File: config.mk
export PLATFORM = ihp-sg13g2
export DESIGN_NAME = regfile_wb_arbiter
export DESIGN_NICKNAME = d
export VERILOG_FILES = /design/src/rtl/regfile_wb_arbiter.sv
export SDC_FILE = /design/constraint.sdc
export NUM_CORES = 1
export LEC_CHECK = 0
export BUFFER_PORTS_ARGS = -buffer_cell sg13g2_buf_2
export CAP_MARGIN = 20
export CELL_PAD_IN_SITES_DETAIL_PLACEMENT = 0
export CELL_PAD_IN_SITES_GLOBAL_PLACEMENT = 1
export CORE_MARGIN = 20
export CORE_UTILIZATION = 41
export DETAILED_ROUTE_END_ITERATION = 10
export GPL_TIMING_DRIVEN = 0
export PLACE_DENSITY_LB_ADDON = 0.05
export SETUP_SLACK_MARGIN = 0.3
export SLEW_MARGIN = 20
export SYNTH_ARGS = -nofsm -noshare
export SYNTH_HDL_FRONTEND = slang
export SYNTH_SLANG_ARGS = --single-unit
File: constraint.sdc
create_clock -name clk -period 1 [get_ports clk]
set_input_delay 0.2 -clock clk [delete_from_list [all_inputs] [get_ports clk]]
set_output_delay 0.2 -clock clk [all_outputs]
set_load 0.005 [all_outputs]
File: src/rtl/regfile_wb_arbiter.sv
// -----------------------------------------------------------------------------
// regfile_wb_arbiter
//   Sole write-port controller for the 32x32 register file. Two requesters share
//   the write port: A (pipeline writeback) and B (multi-cycle load / mul-div
//   unit). A 32-entry busy scoreboard lets decode stall on operands whose writes
//   are still pending.
//
//   Configuration macro: STARVE_GUARD_EN
//     defined     : B is forced to win after losing MAX_WAIT consecutive cycles.
//     not defined : strict fixed priority, A always beats B (B may starve).
//
// Ports
//   clk, reset_n                 rising-edge clock, async active-low reset
//   a_valid/a_addr/a_data        requester A write request
//   a_ready                      A accepted this cycle (combinational grant)
//   b_valid/b_addr/b_data        requester B write request
//   b_ready                      B accepted this cycle (combinational grant)
//   rsv_valid/rsv_addr           issue-time reservation of a destination register
//   rd1_addr/rd2_addr            decode read addresses
//   rd1_busy/rd2_busy            pending-write flags for the read addresses
//   rf_we/rf_writeaddr/rf_writedata  registered write port to the register file
// -----------------------------------------------------------------------------
module regfile_wb_arbiter #(
  parameter int unsigned MAX_WAIT = 3
) (
  input  logic        clk,
  input  logic        reset_n,
  input  logic        a_valid,
  input  logic [4:0]  a_addr,
  input  logic [31:0] a_data,
  output logic        a_ready,
  input  logic        b_valid,
  input  logic [4:0]  b_addr,
  input  logic [31:0] b_data,
  output logic        b_ready,
  input  logic        rsv_valid,
  input  logic [4:0]  rsv_addr,
  input  logic [4:0]  rd1_addr,
  input  logic [4:0]  rd2_addr,
  output logic        rd1_busy,
  output logic        rd2_busy,
  output logic        rf_we,
  output logic [4:0]  rf_writeaddr,
  output logic [31:0] rf_writedata
);

  logic        grant_a_s;
  logic        grant_b_s;
  logic        force_b_s;
  logic [31:0] busy_r;
  logic [31:0] busy_next_s;

  // Elaboration-time range check on the starvation limit
  if ((MAX_WAIT < 1) || (MAX_WAIT > 15)) begin : g_bad_max_wait
    $error("regfile_wb_arbiter: MAX_WAIT must be within 1..15");
  end

`ifdef STARVE_GUARD_EN
  localparam logic [3:0] WAIT_LIMIT = 4'(MAX_WAIT);

  logic [3:0] wait_cnt_r;

  // Starvation counter: consecutive cycles B was valid but lost arbitration
  always_ff @(posedge clk or negedge reset_n) begin
    if (!reset_n) begin
      wait_cnt_r <= 4'd0;
    end else if (!b_valid || grant_b_s) begin
      wait_cnt_r <= 4'd0;
    end else if (wait_cnt_r != WAIT_LIMIT) begin
      wait_cnt_r <= wait_cnt_r + 4'd1;
    end else begin
      wait_cnt_r <= wait_cnt_r;
    end
  end

  assign force_b_s = (wait_cnt_r == WAIT_LIMIT);
`else
  assign force_b_s = 1'b0;
`endif

  // Single-winner grant; nothing is granted while reset is asserted
  always_comb begin
    grant_a_s = 1'b0;
    grant_b_s = 1'b0;
    if (!reset_n) begin
      grant_a_s = 1'b0;
      grant_b_s = 1'b0;
    end else if (a_valid && b_valid) begin
      if (force_b_s) begin
        grant_b_s = 1'b1;
      end else begin
        grant_a_s = 1'b1;
      end
    end else if (a_valid) begin
      grant_a_s = 1'b1;
    end else if (b_valid) begin
      grant_b_s = 1'b1;
    end else begin
      grant_a_s = 1'b0;
      grant_b_s = 1'b0;
    end
  end

  assign a_ready = grant_a_s;
  assign b_ready = grant_b_s;

  // Write stage: a grant implies a transfer; writes to r0 are accepted but dropped
  always_ff @(posedge clk or negedge reset_n) begin
    if (!reset_n) begin
      rf_we        <= 1'b0;
      rf_writeaddr <= 5'd0;
      rf_writedata <= 32'd0;
    end else if (grant_a_s) begin
      rf_we        <= (a_addr != 5'd0);
      rf_writeaddr <= a_addr;
      rf_writedata <= a_data;
    end else if (grant_b_s) begin
      rf_we        <= (b_addr != 5'd0);
      rf_writeaddr <= b_addr;
      rf_writedata <= b_data;
    end else begin
      rf_we        <= 1'b0;
      rf_writeaddr <= rf_writeaddr;
      rf_writedata <= rf_writedata;
    end
  end

  // Scoreboard update: commit clears first, then a new reservation sets, so a
  // newer producer on the commit edge keeps the register busy
  always_comb begin
    busy_next_s = busy_r;
    if (rf_we) begin
      busy_next_s[rf_writeaddr] = 1'b0;
    end else begin
      busy_next_s = busy_next_s;
    end
    if (rsv_valid && (rsv_addr != 5'd0)) begin
      busy_next_s[rsv_addr] = 1'b1;
    end else begin
      busy_next_s = busy_next_s;
    end
    busy_next_s[0] = 1'b0;
  end

  // Scoreboard register
  always_ff @(posedge clk or negedge reset_n) begin
    if (!reset_n) begin
      busy_r <= 32'd0;
    end else begin
      busy_r <= busy_next_s;
    end
  end

  assign rd1_busy = busy_r[rd1_addr] & (rd1_addr != 5'd0);
  assign rd2_busy = busy_r[rd2_addr] & (rd2_addr != 5'd0);

endmodule

File: ihp-sg13g2_excerpts/config.mk
# From ihp-sg13g2/config.mk (excerpt)
# A value set with ?= is a default, which the design's own settings replace.
export DONT_USE_CELLS += \
sg13g2_lgcp_1 \
sg13g2_sighold \
sg13g2_slgcp_1 \
sg13g2_dfrbp_2
export IO_PLACER_V ?= Metal2
export IO_PLACER_H ?= Metal3
export MIN_ROUTING_LAYER    ?= Metal2
export MAX_ROUTING_LAYER    ?= Metal5
File: ihp-sg13g2_excerpts/tech.lef
# From ihp-sg13g2/lef/sg13g2_tech.lef (excerpt)
LAYER Metal1
  TYPE ROUTING ;
  DIRECTION HORIZONTAL ;
  PITCH 0.42 ;
  WIDTH 0.16 ;
END Metal1
LAYER Metal2
  TYPE ROUTING ;
  DIRECTION VERTICAL ;
  PITCH 0.48 ;
  WIDTH 0.20 ;
END Metal2
LAYER Metal3
  TYPE ROUTING ;
  DIRECTION HORIZONTAL ;
  PITCH 0.42 ;
  WIDTH 0.20 ;
END Metal3
LAYER Metal4
  TYPE ROUTING ;
  DIRECTION VERTICAL ;
  PITCH 0.48 ;
  WIDTH 0.20 ;
END Metal4
LAYER Metal5
  TYPE ROUTING ;
  DIRECTION HORIZONTAL ;
  PITCH 0.42 ;
  WIDTH 0.20 ;
END Metal5
# From ihp-sg13g2/lef/sg13g2_stdcell.lef (excerpt)
SITE CoreSite
  CLASS CORE ;
  SIZE 0.48 BY 3.78 ;
END CoreSite
File: ihp-sg13g2_excerpts/setRC.tcl
# From ihp-sg13g2/setRC.tcl (excerpt)
# Resistance in kohm and capacitance in pF, per um of wire. Final timing uses extracted values instead.
set_layer_rc -layer Metal2 -resistance 2.53519E-03 -capacitance 1.69121E-04
set_layer_rc -layer Metal3 -resistance 1.54329E-03 -capacitance 1.82832E-04
set_layer_rc -layer Metal4 -resistance 6.31424E-04 -capacitance 1.66454E-04
set_layer_rc -layer Metal5 -resistance 6.84051E-04 -capacitance 8.57431E-05
set_wire_rc -signal -resistance 2.07259E-03 -capacitance 1.73072E-04
set_wire_rc -clock -resistance 2.48603E-03 -capacitance 1.44812E-04
File: ihp-sg13g2_excerpts/cells.lib
/* Excerpt of the cell library that the flow read, with its values unchanged. It holds, for a
   selection of cell families, the type with the most total area after synthesis of run 1. It also
   covers part of the worst setup path after layout of run 1. Some of that path's arcs have their
   delay table, with only the index points near the path's slews and loads. Where several tables fit
   an arc's edges, the slowest sets its delay; tables that set no delay on this path are left out.
   The other tables are samples, cut to their first index points. Other cells, attributes and tables
   are omitted. */
/* ihp-sg13g2/lib/sg13g2_stdcell_typ_1p20V_25C.lib */
library (sg13g2_stdcell_typ_1p20V_25C) {
  delay_model : table_lookup;
  capacitive_load_unit (1,pf);
  leakage_power_unit : "1pW";
  time_unit : "1ns";
  voltage_unit : "1V";
  input_threshold_pct_fall : 50;
  input_threshold_pct_rise : 50;
  nom_temperature : 25;
  nom_voltage : 1.2;
  output_threshold_pct_fall : 50;
  output_threshold_pct_rise : 50;
  slew_lower_threshold_pct_fall : 20;
  slew_lower_threshold_pct_rise : 20;
  slew_upper_threshold_pct_fall : 80;
  slew_upper_threshold_pct_rise : 80;
  operating_conditions (sg13g2_stdcell_typ_1p20V_25C) {
    process : 1;
    temperature : 25;
    voltage : 1.2;
  }
  power_lut_template (POWER_7x7ds1) {
    variable_1 : input_transition_time;
    variable_2 : total_output_net_capacitance;
  }
  lu_table_template (TIMING_DELAY_7x7ds1) {
    variable_1 : input_net_transition;
    variable_2 : total_output_net_capacitance;
  }
  power_lut_template (passive_POWER_7x1ds1) {
    variable_1 : input_transition_time;
  }
  cell (sg13g2_a21oi_1) {
    area : 9.072;
    cell_leakage_power : 114.477;
    pin (Y) {
      direction : "output";
      function : "!((A1*A2)+B1)";
      max_capacitance : 0.3;
    }
    pin (A1) {
      direction : "input";
      capacitance : 0.00301392;
    }
    pin (A2) {
      direction : "input";
      capacitance : 0.00304949;
    }
    pin (B1) {
      direction : "input";
      capacitance : 0.00287829;
    }
  }
  cell (sg13g2_a221oi_1) {
    area : 14.5152;
    pin (Y) {
      direction : "output";
      function : "!((A1*A2)+(B1*B2)+C1)";
      max_capacitance : 0.3;
      timing () {
        related_pin : "A1";
        timing_sense : negative_unate;
        timing_type : combinational;
        when : "(A2 * B1 * !B2 * !C1)";
        cell_rise (TIMING_DELAY_7x7ds1) {
          index_1 ("0.0186, 0.0966");
          index_2 ("0.001, 0.0234");
          values ( \
            "0.10679, 0.30735", \
            "0.135137, 0.3378" \
          );
        }
      }
    }
    pin (A1) {
      direction : "input";
      capacitance : 0.00296655;
    }
    pin (A2) {
      direction : "input";
      capacitance : 0.00300247;
    }
    pin (B1) {
      direction : "input";
      capacitance : 0.00292453;
    }
    pin (B2) {
      direction : "input";
      capacitance : 0.00302059;
    }
    pin (C1) {
      direction : "input";
      capacitance : 0.0028559;
    }
  }
  cell (sg13g2_and2_1) {
    area : 9.072;
    cell_leakage_power : 137.61;
    pin (X) {
      direction : "output";
      function : "(A*B)";
      max_capacitance : 0.3;
    }
    pin (A) {
      direction : "input";
      capacitance : 0.00254256;
    }
    pin (B) {
      direction : "input";
      capacitance : 0.00253612;
    }
  }
  cell (sg13g2_buf_2) {
    area : 9.072;
    pin (X) {
      direction : "output";
      function : "A";
      max_capacitance : 0.6;
      timing () {
        related_pin : "A";
        timing_sense : positive_unate;
        timing_type : combinational;
        cell_fall (TIMING_DELAY_7x7ds1) {
          index_1 ("0.0186, 0.0966, 0.174");
          index_2 ("0.001, 0.0468, 0.078");
          values ( \
            "0.0610477, 0.122568, 0.157706", \
            "0.0973287, 0.160149, 0.195372", \
            "0.121182, 0.185907, 0.221283" \
          );
        }
      }
    }
    pin (A) {
      direction : "input";
      capacitance : 0.00261926;
    }
  }
  cell (sg13g2_dfrbpq_1) {
    area : 48.9888;
    cell_leakage_power : 510.516;
    pin (Q) {
      direction : "output";
      function : "IQ";
      max_capacitance : 0.3;
    }
    pin (CLK) {
      direction : "input";
      capacitance : 0.00276968;
      internal_power () {
        rise_power (passive_POWER_7x1ds1) {
          index_1 ("0.0186, 0.0966, 0.174");
          values ( \
            "0.0110468, 0.0106605, 0.0106869" \
          );
        }
      }
    }
    pin (D) {
      direction : "input";
      capacitance : 0.00141962;
    }
    pin (RESET_B) {
      direction : "input";
      capacitance : 0.00508666;
    }
    ff (IQ,IQN) {
      clear : "RESET_B'";
      clocked_on : "CLK";
      next_state : "D";
    }
  }
  cell (sg13g2_dfrbpq_2) {
    area : 50.8032;
    pin (Q) {
      direction : "output";
      function : "IQ";
      max_capacitance : 0.6;
      timing () {
        related_pin : "CLK";
        timing_sense : non_unate;
        timing_type : rising_edge;
        cell_fall (TIMING_DELAY_7x7ds1) {
          index_1 ("0.0186, 0.0966");
          index_2 ("0.001, 0.0468");
          values ( \
            "0.166796, 0.229169", \
            "0.204373, 0.266674" \
          );
        }
      }
    }
    pin (CLK) {
      direction : "input";
      capacitance : 0.00277906;
    }
    pin (D) {
      direction : "input";
      capacitance : 0.00142328;
    }
    pin (RESET_B) {
      direction : "input";
      capacitance : 0.00513072;
    }
    ff (IQ,IQN) {
      clear : "RESET_B'";
      clocked_on : "CLK";
      next_state : "D";
    }
  }
  cell (sg13g2_mux2_2) {
    area : 19.9584;
    pin (X) {
      direction : "output";
      function : "(!S*A0)+(S*A1)";
      max_capacitance : 0.6;
      timing () {
        related_pin : "A0";
        timing_sense : positive_unate;
        timing_type : combinational;
        cell_fall (TIMING_DELAY_7x7ds1) {
          index_1 ("0.0186, 0.0966, 0.174");
          index_2 ("0.001, 0.0468, 0.078");
          values ( \
            "0.117344, 0.205617, 0.244768", \
            "0.150593, 0.239095, 0.278648", \
            "0.178231, 0.268842, 0.30834" \
          );
        }
      }
    }
    pin (A0) {
      direction : "input";
      capacitance : 0.00277208;
    }
    pin (A1) {
      direction : "input";
      capacitance : 0.00287527;
    }
    pin (S) {
      direction : "input";
      capacitance : 0.00504218;
    }
  }
  cell (sg13g2_mux4_1) {
    area : 38.1024;
    cell_leakage_power : 464.975;
    pin (X) {
      direction : "output";
      function : "(A0*(!S0*!S1))+(A1*(S0*!S1))+(A2*(!S0*S1))+(A3*(S0*S1))";
      max_capacitance : 0.3;
    }
    pin (A0) {
      direction : "input";
      capacitance : 0.0027824;
    }
    pin (A1) {
      direction : "input";
      capacitance : 0.00275974;
    }
    pin (A2) {
      direction : "input";
      capacitance : 0.00278105;
    }
    pin (A3) {
      direction : "input";
      capacitance : 0.00284281;
    }
    pin (S0) {
      direction : "input";
      capacitance : 0.00824878;
    }
    pin (S1) {
      direction : "input";
      capacitance : 0.00501805;
    }
  }
  cell (sg13g2_nand4_1) {
    area : 10.8864;
    pin (Y) {
      direction : "output";
      function : "!(A*B*C*D)";
      max_capacitance : 0.3;
      timing () {
        related_pin : "A";
        timing_sense : negative_unate;
        timing_type : combinational;
        cell_fall (TIMING_DELAY_7x7ds1) {
          index_1 ("0.0186, 0.0966");
          index_2 ("0.001, 0.0234, 0.039");
          values ( \
            "0.0571422, 0.23621, 0.358715", \
            "0.0832838, 0.269501, 0.392465" \
          );
        }
      }
    }
    pin (A) {
      direction : "input";
      capacitance : 0.00287103;
    }
    pin (B) {
      direction : "input";
      capacitance : 0.00301034;
    }
    pin (C) {
      direction : "input";
      capacitance : 0.00302907;
    }
    pin (D) {
      direction : "input";
      capacitance : 0.00299934;
    }
  }
  cell (sg13g2_o21ai_1) {
    area : 9.072;
    cell_leakage_power : 126.64;
    pin (Y) {
      direction : "output";
      function : "!((A1+A2)*B1)";
      max_capacitance : 0.3;
      internal_power () {
        related_pin : "B1";
        rise_power (POWER_7x7ds1) {
          index_1 ("0.0186, 0.0966, 0.174");
          index_2 ("0.001, 0.0234");
          values ( \
            "0.00172614, 0.00224959", \
            "0.00156982, 0.00200902", \
            "0.00172095, 0.00186158" \
          );
        }
      }
    }
    pin (A1) {
      direction : "input";
      capacitance : 0.00337155;
    }
    pin (A2) {
      direction : "input";
      capacitance : 0.0033406;
    }
    pin (B1) {
      direction : "input";
      capacitance : 0.00320963;
    }
  }
  cell (sg13g2_or4_1) {
    area : 14.5152;
    pin (X) {
      direction : "output";
      function : "(A+B+C+D)";
      max_capacitance : 0.3;
      timing () {
        related_pin : "A";
        timing_sense : positive_unate;
        timing_type : combinational;
        cell_rise (TIMING_DELAY_7x7ds1) {
          index_1 ("0.0966, 0.174");
          index_2 ("0.001, 0.0234, 0.039");
          values ( \
            "0.11063, 0.180118, 0.224318", \
            "0.140399, 0.211122, 0.255161" \
          );
        }
      }
    }
    pin (A) {
      direction : "input";
      capacitance : 0.00258785;
    }
    pin (B) {
      direction : "input";
      capacitance : 0.00249715;
    }
    pin (C) {
      direction : "input";
      capacitance : 0.00246439;
    }
    pin (D) {
      direction : "input";
      capacitance : 0.00238229;
    }
  }
}
* Word-level counts from Yosys, hierarchy flattened
Cells that the tools add are included.
** Operators by class
- Mux-type cells :: 23
- $lt $le $gt $ge :: 6
- Bitwise operators :: 5
- Reductions and logical operators :: 10
** Operator list (number)
- 32-bit two-way mux :: 4
- 32-bit AND :: 1
- 32-bit NOT :: 1
- 32-bit bitwise OR :: 1
- 5-bit nonzero test :: 5
- 5-bit by 6-bit less-than comparator with 1-bit output, second input constant :: 4
- 1-bit two-way mux :: 13
- 1-bit binary-select mux with 5-bit select :: 2
- 1-bit demux with 5-bit select :: 2
- 5-bit by 1-bit greater-or-equal comparator with 1-bit output, second input constant :: 2
- 5-bit two-way mux :: 2
- 1-bit logical AND :: 4
- 1-bit AND :: 2
- 2-bit nonzero test :: 1
** Word-level totals
- Word-level logic and storage cells :: 48
- Output and inout bits :: 42
- Register bits :: 69

* Depth between registers and ports, before layout
Gate-level depths: netlist of run 1.
- Word-level depth :: 9
- Depth in mapped cells :: 6
- Mapped depth without buffers :: 5

* Least setup slack after synthesis of run 1
No wires, ideal clock.
- Path type :: in2out
- Start point :: input port rd1_addr[1]
- End point :: output port rd1_busy
- Arrival :: 752 ps
- Path buffers :: 1
- Setup slack :: 48 ps
- Stages on the path :: 5
- Cell sequence :: buf_8 mux4_1 a22oi_1 a21o_1 nand3_1
** On the way
- Word-level cells in the longest chain between the ends :: 3
- Elaborated cells between the ends (all ways) :: 4
- Those cells by class :: 2 x mux; 1 x bitwise; 1 x reduce/logical
** RTL lines
- start: declaration :: line 38 : input logic [4:0] rd1_addr,
- 1-bit binary-select mux with 5-bit select :: line 154 : assign rd1_busy = busy_r[rd1_addr] & (rd1_addr != 5'd0);
- 1-bit two-way mux (not written as such) :: line 154
- 1-bit AND * :: line 154
- end: declaration :: line 40 : output logic rd1_busy,
Every way passes the cells marked *; elsewhere a longest branch is shown, timed or not. The select of a mux whose other input is x is not followed.

* Worst setup path after layout of run 1
- Start point :: register busy_r[4]
- End point :: output port rd2_busy
** On the way
- Word-level cells in the longest chain between the ends :: 3
** RTL lines
- start: declaration :: line 50 : logic [31:0] busy_r;
- start signal: assignment :: line 150 : busy_r <= busy_next_s;
- 1-bit binary-select mux with 5-bit select :: line 155 : assign rd2_busy = busy_r[rd2_addr] & (rd2_addr != 5'd0);
- 1-bit two-way mux (not written as such) :: line 155
- 1-bit AND :: line 155
- end: declaration :: line 41 : output logic rd2_busy,
Every way passes these cells. The select of a mux whose other input is x is not followed.

* The excerpt's cells in the synthesized netlist of run 1
** Cells by type
- dfrbpq_1 :: number 69, area of all instances 3380.2 µm²
- o21ai_1 :: number 100, area of all instances 907.2 µm²
- mux4_1 :: number 13, area of all instances 495.3 µm²
- a21oi_1 :: number 38, area of all instances 344.7 µm²
- and2_1 :: number 37, area of all instances 335.7 µm²
- buf_2 :: number 13, area of all instances 117.9 µm²
- a221oi_1 :: number 2, area of all instances 29.0 µm²
- or4_1 :: number 2, area of all instances 29.0 µm²
- nand4_1 :: number 2, area of all instances 21.8 µm²
- mux2_2 :: number 1, area of all instances 20.0 µm²
- types not in the excerpt (18) :: number 116, area of all instances 1155.7 µm²
- total :: number 393, area of all instances 6836.6 µm²

* Slew, load and delay along the final worst setup path of run 1
Loads are pin plus wire capacitance. Wire resistance can move a delay away from a plain table lookup.
** Launch
- Path type :: reg2out
- Clock arrival at the launching flip-flop :: 0.3282 ns
** Arcs
- dfrbpq_2 :: pins CLK -> Q, transitions rise -> fall, input wire delay 0.0000 ns, slew at the input 0.0326 ns, fanout 3, output load 0.0153 pF, cell delay 0.1929 ns
- mux2_2 :: pins A0 -> X, transitions fall -> fall, input wire delay 0.0003 ns, slew at the input 0.0364 ns, fanout 1, output load 0.0041 pF, cell delay 0.1308 ns
- a221oi_1 :: pins A1 -> Y, transitions fall -> rise, input wire delay 0.0000 ns, slew at the input 0.0384 ns, fanout 1, output load 0.0052 pF, cell delay 0.1513 ns
- or4_1 :: pins A -> X, transitions rise -> rise, input wire delay 0.0000 ns, slew at the input 0.1324 ns, fanout 1, output load 0.0042 pF, cell delay 0.1343 ns
- nand4_1 :: pins A -> Y, transitions rise -> fall, input wire delay 0.0000 ns, slew at the input 0.0328 ns, fanout 1, output load 0.0047 pF, cell delay 0.0914 ns
- buf_2 :: pins A -> X, transitions fall -> fall, input wire delay 0.0001 ns, slew at the input 0.0883 ns, fanout 1, output load 0.0079 pF, cell delay 0.1028 ns
** End of the path
- Arrival :: 1.1324 ns
- Required time :: 0.8000 ns
- Setup slack :: -0.3324 ns

==> flow_metrics.env, run 1 <==
export IMPL_final_cell_mix="buf_2, o21ai_1, buf_1, buf_8, a21oi_2"
export IMPL_ir_worst_vdd_mv=32.5
export IMPL_drc=0
export IMPL_rows=33
export IMPL_fin_ws_ns=-0.332
export IMPL_grt_pass1_vias=4129
export IMPL_clk_latency_ns=0.33
export IMPL_track_usage_pct=9.39
export IMPL_cp_depth=5
export IMPL_synth_net_count=487
export IMPL_cp_buffers_inverters=1
export IMPL_end_kind="primary output"
export IMPL_grt_antenna_before_repair=0
export IMPL_failed_checks="max-fanout violations, negative setup slack"
export IMPL_grt_first_pass_wirelength_mm=29.6
export IMPL_wl_mm=20.5
export IMPL_slowest_stage="dfrbpq_2"
export IMPL_crit_start="busy_r[4]$_DFF_PN0_"
export IMPL_maxCapViolations=0
export IMPL_fmax_ghz=0.751
export IMPL_synth_avg_cell_area_um2=17.4
export IMPL_crit_chain="mux2_2 > a221oi_1 > or4_1 > nand4_1 > buf_2"
export IMPL_r2r_setup_slack_ns=0.15
export IMPL_port_buffers=131
export IMPL_cts_root_buffer="buf_4"
export IMPL_synth_ff_type="dfrbpq_1"
export IMPL_outcome="finished with violations"
export IMPL_synth_distinct_cells=28
export IMPL_fillCellCount=707
export IMPL_grt_max_degree=17
export IMPL_ys_ff_latch=69
export IMPL_holdPathEnd="rf_writedata[16]$_DFFE_PN0P_"
export IMPL_synth_area_mm2=0.00684
export IMPL_seqPwrFrac_pct=53.4
export IMPL_stdcell_area_mm2=0.0116
export IMPL_vias_per_cell=5.81
export IMPL_p_clk_share_pct=23.4
export IMPL_finalHoldViolCount=0
export IMPL_post_place_ws_ns=-1.11
export IMPL_pwr_share_comb_pct=23.2
export IMPL_num_vias=3973
export IMPL_critPathMaxFanout=3
export IMPL_drtIter0Drc=191
export IMPL_power_density_mw_per_mm2=781
export IMPL_worstReg2RegEnd="busy_r[4]$_DFF_PN0_"
export IMPL_p_sw_share_pct=21.7
export IMPL_die_area_mm2=0.0286
export IMPL_wire_per_inst_um=30.0
export IMPL_clock_skew_ns=0.00664
export IMPL_cts_path_max_buffers=2
export IMPL_drv_fanout=1
export IMPL_rsz0062_at_grt="yes"
export IMPL_core_mm2=0.0160
export IMPL_n_antenna_cell=0
export IMPL_areaGrowthSynthToFinish_pct=69.0
export IMPL_taps=0
export IMPL_crit_arrival_ns=1.13
export IMPL_worstHoldPathCells=3
export IMPL_layout_drive_gt1_share_pct=51.0
export IMPL_boundaryPins=136
export IMPL_fin_util_pct=72.0
export IMPL_timing_rr_start="rf_writeaddr[1]$_DFFE_PN0P_"
export IMPL_finalMaxSlewViolations=0
export IMPL_total_power_mw=9.03
export IMPL_internal_power_mw=7.07
export IMPL_yosysWarnings=1
export IMPL_dr_pass1_iters=4
export IMPL_worstHoldStart="b_data[16]"
export IMPL_cp_required_ns=0.80
export IMPL_start_util_pct=42.6
export IMPL_grt_overflow_total=0
export IMPL_nets=765
export IMPL_wirelength_metal2_mm=11.8
export IMPL_place_congestion=0.551
export IMPL_syn_inst=393
export IMPL_metal3_length_mm=8.34
export IMPL_fin_crit_ns=1.33
export IMPL_drtAntennaViolNets=0
export IMPL_path_delay_family="simple AND/OR/NAND/NOR gates"
export IMPL_fin_worst_hold_slack_ns=0.0647
export IMPL_fin_crit_sh_pct=133
export IMPL_die_x_um=169
export IMPL_final_common_cell="buf_2"
export IMPL_p_leak_nw=410
export IMPL_dp_cells=556
export IMPL_stdcell_count=684
export IMPL_slew_headroom_pct=87.3
export IMPL_cts_sink_count=69
export IMPL_tightest_slew_ns=0.319
export IMPL_dr_max_layer_used="Metal4"
export IMPL_placed_cell_area_mm2=0.00868
export IMPL_critPathKind="register to primary output"
export IMPL_hold_path_class="input pin to register"
export IMPL_p_sw_mw=1.96
export IMPL_h_tree_depth=4
export IMPL_dp_hpwl_mm=14.1
export IMPL_tns_ns=-1.05
export IMPL_finalSetupViolCount=16
export IMPL_die_h_um=169
export IMPL_crit_path_start_kind="register"
export IMPL_crit_path_max_incr_delay_ns=0.19
export IMPL_wl_metal4_um=397
export IMPL_cts_buffers=17
export IMPL_cts_tree="built"
export IMPL_clk_pin_slew_ns=0.04
export IMPL_yosysSeqAreaShare_pct=49.4
export IMPL_r2r_cells=6
## kinds of logic after synthesis
group,synth area share (%)
buf+inv,4.64
simple gates,16.8
compound gates,19.4
mux,9.66
flops,49.4
## power by group through the flow
stage          clock (mW)  combinational (mW)  sequential (mW)
3_5_place_dp            0                1.45             4.81
5_1_grt              2.25                2.26             4.88
3_3_place_gp            0                1.38             4.80
6_report             2.11                2.09             4.82
2_1_floorplan           0               0.889             4.72
4_1_cts              2.12                1.92             4.80
## worst register-to-register path, stage by stage, from the launching register on
cell,delay [ns]
dfrbpq_2,0.20
buf_2,0.08
nor2b_2,0.07
nand2b_2,0.10
buf_8,0.10
o21ai_1,0.09
o21ai_1,0.06
## how the worst max path moves through the flow
stage	to	slack [ns]
finish	rd2_busy	-0.33
global route	rd2_busy	-0.44
CTS	rd2_busy	-0.34
detailed placement	rf_writedata[20]$_DFFE_PN0P_	-1.11
global placement	rf_writedata[11]$_DFFE_PN0P_	-0.85
floorplan	rd1_busy	0.07
## repair_timing
action                                  4_1_cts  5_1_grt
gates cloned                                  0        0
pin swaps                                    78       45
hold buffers                                  0        0
hold endpoints to repair                      0        0
endpoints found under the setup margin      143      115
gates resized for setup                     186       42
setup buffers                                76       20
## Yosys cell counts, types with 5 or more instances
| cell type | instances | area share (%) |
|---|---|---|
| o21ai_1 | 100 | 13 |
| dfrbpq_1 | 69 | 49 |
| nand3b_1 | 5 | 0.93 |
| buf_2 | 13 | 1.7 |
| nand3_1 | 8 | 1.1 |
| nor2b_1 | 12 | 1.6 |
| mux4_1 | 13 | 7.2 |
| and2_1 | 37 | 4.9 |
| nor2_1 | 5 | 0.53 |
| nand2_1 | 46 | 4.9 |
| a21oi_1 | 38 | 5.0 |
| nand2b_1 | 9 | 1.2 |
| mux2_1 | 8 | 2.1 |
| buf_1 | 6 | 0.64 |
## final cells by class
class / instances / area, um^2 / share of cell area [%]
Multi-Input combinational cell: 298 / 3500 / 30.3
Sequential cell: 69 / 3440 / 29.8
Timing Repair Buffer: 259 / 3370 / 29.1
Buffer: 23 / 737 / 6.38
Clock buffer: 21 / 421 / 3.64
Clock inverter: 11 / 59.9 / 0.518
Inverter: 3 / 29.0 / 0.251
## sequential cells by signal, indices dropped and copies added, names as in the netlist
register      flops
busy_r           31
rf_we             1
rf_writeaddr      5
rf_writedata     32
## metal layers
layer	global-route usage, %	vias up
Metal4	0	0
Metal3	14.3	88
Metal2	24.5	1834
Metal1	-	2051
Metal5	0	-
No activity file was read; power rests on OpenSTA's default activity.
==> inputs of run 2 (changes only) <==
Settings changed: CORE_MARGIN 20 to unset, PLACE_DENSITY set to 0.88, PLACE_DENSITY_LB_ADDON 0.05 to unset.
==> run 2 against run 1 <==
  * The run still ends with max-fanout violations, negative setup slack unresolved
  * Power is 2.2% higher
  * Hold slack improved by 0.0027 ns
  * Core utilization increased by 1.4 points
  * Critical path type unchanged
  * Largest power group unchanged
==> flow_metrics.env, run 2 (same netlist as run 1, synthesis figures left out) <==
export IMPL_outcome="finished with violations"
export IMPL_failed_checks="max-fanout violations, negative setup slack"
export IMPL_stdcell_area_mm2=0.0118
export IMPL_die_area_mm2=0.0269
export IMPL_reg_top3="rf_writedata (32), busy_r (31), rf_writeaddr (5)"
export IMPL_drc=0
export IMPL_finalHoldViolCount=0
export IMPL_vias_per_cell=6.38
export IMPL_cts_root_buffer="buf_4"
export IMPL_layout_drive_gt1_share_pct=50.2
export IMPL_timing_rr_start="rf_writeaddr[0]$_DFFE_PN0P_"
export IMPL_ir_worst_vdd_mv=10.9
export IMPL_crit_arrival_ns=1.14
export IMPL_drv_fanout=1
export IMPL_drtIter0Drc=308
export IMPL_taps=0
export IMPL_num_vias=4398
export IMPL_track_usage_pct=11.1
export IMPL_cts_sink_count=69
export IMPL_largest_reg_flops=32
export IMPL_fin_crit_ns=1.34
export IMPL_cts_tree="built"
export IMPL_p_sw_mw=2.08
export IMPL_p_leak_nw=423
export IMPL_metal3_length_mm=10.0
export IMPL_grt_antenna_before_repair=0
export IMPL_n_antenna_cell=0
export IMPL_clk_pin_slew_ns=0.03
export IMPL_fin_ws_ns=-0.335
export IMPL_p_clk_share_pct=22.4
export IMPL_r2r_setup_slack_ns=0.12
export IMPL_rows=33
export IMPL_core_mm2=0.0160
export IMPL_p_sw_share_pct=22.6
export IMPL_cp_required_ns=0.80
export IMPL_wl_mm=24.0
export IMPL_final_common_cell="buf_2"
export IMPL_dp_hpwl_mm=14.2
export IMPL_power_density_mw_per_mm2=783
export IMPL_grt_first_pass_wirelength_mm=32.4
export IMPL_internal_power_mw=7.14
export IMPL_fin_worst_hold_slack_ns=0.0674
export IMPL_regMostFlops="rf_writedata"
export IMPL_finalSetupViolCount=2
export IMPL_hold_buffers=0
export IMPL_worstHoldStart="b_data[15]"
export IMPL_grt_pass1_vias=4251
export IMPL_hold_path_class="input pin to register"
export IMPL_dr_pass1_iters=5
export IMPL_finalMaxSlewViolations=0
export IMPL_h_tree_depth=4
export IMPL_dp_cells=554
export IMPL_fin_crit_sh_pct=134
export IMPL_port_buffers=131
export IMPL_start_util_pct=42.6
export IMPL_critPathKind="register to primary output"
export IMPL_cts_buffers=17
export IMPL_fmax_ghz=0.749
export IMPL_fin_util_pct=73.4
export IMPL_wl_metal4_mm=1.81
export IMPL_clk_latency_ns=0.34
export IMPL_seqPwrFrac_pct=52.6
export IMPL_crit_path_start_kind="register"
export IMPL_areaGrowthSynthToFinish_pct=72.4
export IMPL_wire_per_inst_um=34.8
export IMPL_wirelength_metal2_mm=12.2
export IMPL_tightest_slew_ns=0.315
export IMPL_clock_skew_ns=0.00517
export IMPL_placed_cell_area_mm2=0.00867
export IMPL_die_h_um=164
export IMPL_drtAntennaViolNets=0
export IMPL_pwr_share_comb_pct=25.0
export IMPL_die_x_um=164
export IMPL_crit_start="busy_r[23]$_DFF_PN0_"
export IMPL_grt_overflow_total=0
export IMPL_critPathMaxFanout=3
export IMPL_grt_max_degree=17
export IMPL_final_cell_mix="buf_2, o21ai_1, buf_1, buf_8, dfrbpq_2"
export IMPL_place_congestion=0.602
export IMPL_nets=774
export IMPL_cts_path_max_buffers=2
export IMPL_maxCapViolations=0
export IMPL_stdcell_count=689
export IMPL_boundaryPins=136
export IMPL_end_kind="primary output"
export IMPL_rsz0062_at_grt="yes"
export IMPL_fillCellCount=594
export IMPL_slew_headroom_pct=87.4
export IMPL_dr_max_layer_used="Metal5"
export IMPL_tns_ns=-0.665
## run 2: changes by cell type in the layout (fill, tap and decap cells not counted), moves of 4 or more
cell      change
a21oi_1      +26
a21oi_2      -26
buf_16        +9
buf_4         -4
dfrbpq_1     -12
dfrbpq_2     +12
## run 2: final timing paths
check                                                to  cells past startpoint
max                                            rd1_busy                      5
min                        rf_writedata[15]$_DFFE_PN0P_                      3
min reg2reg                        busy_r[24]$_DFF_PN0_                      2
min in group asynchronous           busy_r[6]$_DFF_PN0_                      3
max reg2reg                        busy_r[14]$_DFF_PN0_                      5
max in group asynchronous  rf_writedata[23]$_DFFE_PN0P_                      5
## run 2: per-layer routing
metal / track usage [%] / up-vias
Metal1: - / 2060
Metal5: 0 / -
Metal2: 28.4 / 2085
Metal4: 0.391 / 2
Metal3: 16.8 / 251
## run 2: through the flow
| step | worst slack [ns] | power (mW) |
|---|---|---|
| 4_1_cts | -0.332 | 8.85 |
| 3_3_place_gp | -0.797 | 6.16 |
| 6_report | -0.335 | 9.23 |
| 2_1_floorplan | 0.0657 | 5.61 |
| 3_5_place_dp | -1.12 | 6.26 |
| 5_1_grt | -0.414 | 9.56 |
## run 2: timing repair
item,4_1_cts,5_1_grt
pin swaps,46,32
setup endpoints to repair,163,121
gates resized for setup,179,51
setup buffers,77,30
## run 2: power groups by stage
stage / registers, mW / clock network [mW] / logic, mW
final: 4.85 / 2.07 / 2.31
after global routing: 4.90 / 2.22 / 2.45
after CTS: 4.81 / 2.05 / 1.99
after detailed placement: 4.80 / 0 / 1.46
after global placement: 4.79 / 0 / 1.37
after floorplan: 4.72 / 0 / 0.889
## run 2: layout make-up
cell class                      count  area (um^2)  share of cell area [%]
Multi-Input combinational cell    298         3380                    28.7
Buffer                             23          737                    6.25
Clock buffer                       17          392                    3.33
Sequential cell                    69         3460                    29.4
Inverter                            3         21.8                   0.185
Timing Repair Buffer              268         3740                    31.7
Clock inverter                     11         59.9                   0.508
## run 2: critical path: stages (launching register included)
cell,delay [ns]
dfrbpq_2,0.20
mux4_1,0.23
a22oi_1,0.11
a21o_1,0.12
nand3_1,0.06
buf_2,0.09
==> inputs of run 3 (changes only) <==
Settings changed: CTS_BUF_LIST set to sg13g2_buf_8 sg13g2_buf_16.
==> run 3 against run 2 <==
  * The flow still finishes with violations (max-fanout violations, negative setup slack)
  * Hold slack gained 0.054 ns
  * Highest routed layer unchanged
  * Largest cell class unchanged
  * First-iteration DRC count shrank 11%
  * Clock skew shrank 0.0015 ns
  * Critical path depth is the same
==> flow_metrics.env, run 3 (same netlist as run 1, synthesis figures left out) <==
export IMPL_slew_headroom_pct=88.5
export IMPL_p_leak_nw=427
export IMPL_rsz0062_at_grt="yes"
export IMPL_reg_top3="rf_writedata (32), busy_r (31), rf_writeaddr (5)"
export IMPL_cts_sink_count=69
export IMPL_power_density_mw_per_mm2=895
export IMPL_clock_skew_ns=0.00372
export IMPL_hold_path_class="input pin to register"
export IMPL_maxCapViolations=0
export IMPL_final_common_cell="buf_2"
export IMPL_stdcell_count=682
export IMPL_die_h_um=164
export IMPL_num_vias=4171
export IMPL_n_antenna_cell=0
export IMPL_failed_checks="max-fanout violations, negative setup slack"
export IMPL_port_buffers=131
export IMPL_areaGrowthSynthToFinish_pct=70.1
export IMPL_drv_fanout=1
export IMPL_track_usage_pct=10.3
export IMPL_critPathKind="register to primary output"
export IMPL_place_congestion=0.602
export IMPL_finalHoldViolCount=0
export IMPL_tns_ns=-0.535
export IMPL_drtIter0Drc=275
export IMPL_nets=767
export IMPL_grt_max_degree=17
export IMPL_taps=0
export IMPL_finalSetupViolCount=2
export IMPL_die_area_mm2=0.0269
export IMPL_stdcell_area_mm2=0.0116
export IMPL_boundaryPins=136
export IMPL_crit_path_start_kind="register"
export IMPL_fillCellCount=620
export IMPL_dp_hpwl_mm=14.2
export IMPL_finalMaxSlewViolations=0
export IMPL_core_mm2=0.0160
export IMPL_wirelength_metal2_mm=10.8
export IMPL_die_x_um=164
export IMPL_h_tree_depth=4
export IMPL_rows=33
export IMPL_drc=0
export IMPL_cp_required_ns=0.80
export IMPL_crit_arrival_ns=1.07
export IMPL_vias_per_cell=6.12
export IMPL_layout_drive_gt1_share_pct=46.9
export IMPL_fin_crit_sh_pct=127
export IMPL_cts_tree="built"
export IMPL_grt_overflow_total=0
export IMPL_placed_cell_area_mm2=0.00867
export IMPL_wl_mm=21.3
export IMPL_fin_ws_ns=-0.275
export IMPL_fin_crit_ns=1.27
export IMPL_post_place_ws_ns=-1.12
export IMPL_metal3_length_mm=9.28
export IMPL_grt_pass1_vias=4148
export IMPL_clk_latency_ns=0.29
export IMPL_grt_first_pass_wirelength_mm=30.4
export IMPL_outcome="finished with violations"
export IMPL_tightest_slew_ns=0.289
export IMPL_ir_worst_vdd_mv=9.65
export IMPL_dp_cells=554
export IMPL_start_util_pct=42.6
export IMPL_final_cell_mix="buf_2, o21ai_1, buf_1, buf_16, dfrbpq_2"
export IMPL_clk_pin_slew_ns=0.03
export IMPL_critPathMaxFanout=3
export IMPL_hold_buffers=0
export IMPL_cts_path_max_buffers=2
export IMPL_cts_root_buffer="buf_8"
export IMPL_wl_metal4_mm=1.04
export IMPL_cts_buffers=17
export IMPL_grt_antenna_before_repair=0
export IMPL_fmax_ghz=0.784
export IMPL_end_kind="primary output"
export IMPL_wire_per_inst_um=31.2
export IMPL_largest_reg_flops=32
export IMPL_dr_pass1_iters=4
export IMPL_drtAntennaViolNets=0
export IMPL_regMostFlops="rf_writedata"
## run 3: cell count changes in the layout (fill, tap and decap cells not counted), sizes merged
cell  change
buf       -7
## run 3: cell type report
| type | instances | area [um^2] | area share, % |
|---|---|---|---|
| Inverter | 3 | 21.8 | 0.187 |
| Multi-Input combinational cell | 298 | 3330 | 28.7 |
| Clock inverter | 11 | 59.9 | 0.515 |
| Buffer | 23 | 660 | 5.68 |
| Sequential cell | 69 | 3460 | 29.7 |
| Timing Repair Buffer | 261 | 3350 | 28.8 |
| Clock buffer | 17 | 749 | 6.44 |
## run 3: timing repair
item / 4_1_cts / 5_1_grt
cloned: 0 / 0
pin swaps: 39 / 31
resized for setup: 146 / 40
endpoints found under the setup margin: 163 / 111
setup buffers: 64 / 36
## run 3: per-stage QoR
stage / hold WS, ns / util [%] / power (mW)
floorplan: 0.270 / - / 5.61
global placement: 0.270 / 52.7 / 6.16
detailed placement: 0.276 / 54.0 / 6.26
CTS: 0.102 / 68.6 / 10.1
global route: 0.104 / 72.5 / 10.8
finish: 0.121 / 72.5 / 10.4
## run 3: metal layers
layer	global-route usage, %	part of all wire, %	vias to the layer above
Metal5	0	0.60	-
Metal4	0.187	4.9	6
Metal3	16.6	44	147
Metal2	25.3	51	1974
Metal1	-	-	2044
## run 3: power by group
| part | switching, mW | internal, mW |
|---|---|---|
| sequential | 0.327 | 4.53 |
| clock | 0.998 | 2.42 |
| combinational | 0.854 | 1.28 |
| total | 2.18 | 8.23 |
## run 3: final timing paths
path / to / slack [ns] / startpoint / depth (start not counted)
setup / recovery: rd2_busy / -0.27 / busy_r[12]$_DFF_PN0_ / 5
hold / removal: rf_writedata[8]$_DFFE_PN0P_ / 0.12 / b_data[8] / 3
setup reg to reg: busy_r[16]$_DFF_PN0_ / 0.13 / rf_writeaddr[1]$_DFFE_PN0P_ / 6
hold reg to reg: busy_r[23]$_DFF_PN0_ / 0.31 / busy_r[23]$_DFF_PN0_ / 2
max in group asynchronous: busy_r[24]$_DFF_PN0_ / 0.32 / reset_n / 5
min in group asynchronous: busy_r[6]$_DFF_PN0_ / 0.25 / reset_n / 3
## run 3: worst max-delay path, stage by stage (launching register included)
cell	delay (ns)
dfrbpq_1	0.19
mux4_1	0.20
mux2_1	0.14
nand3b_1	0.05
nand4_1	0.11
buf_2	0.10
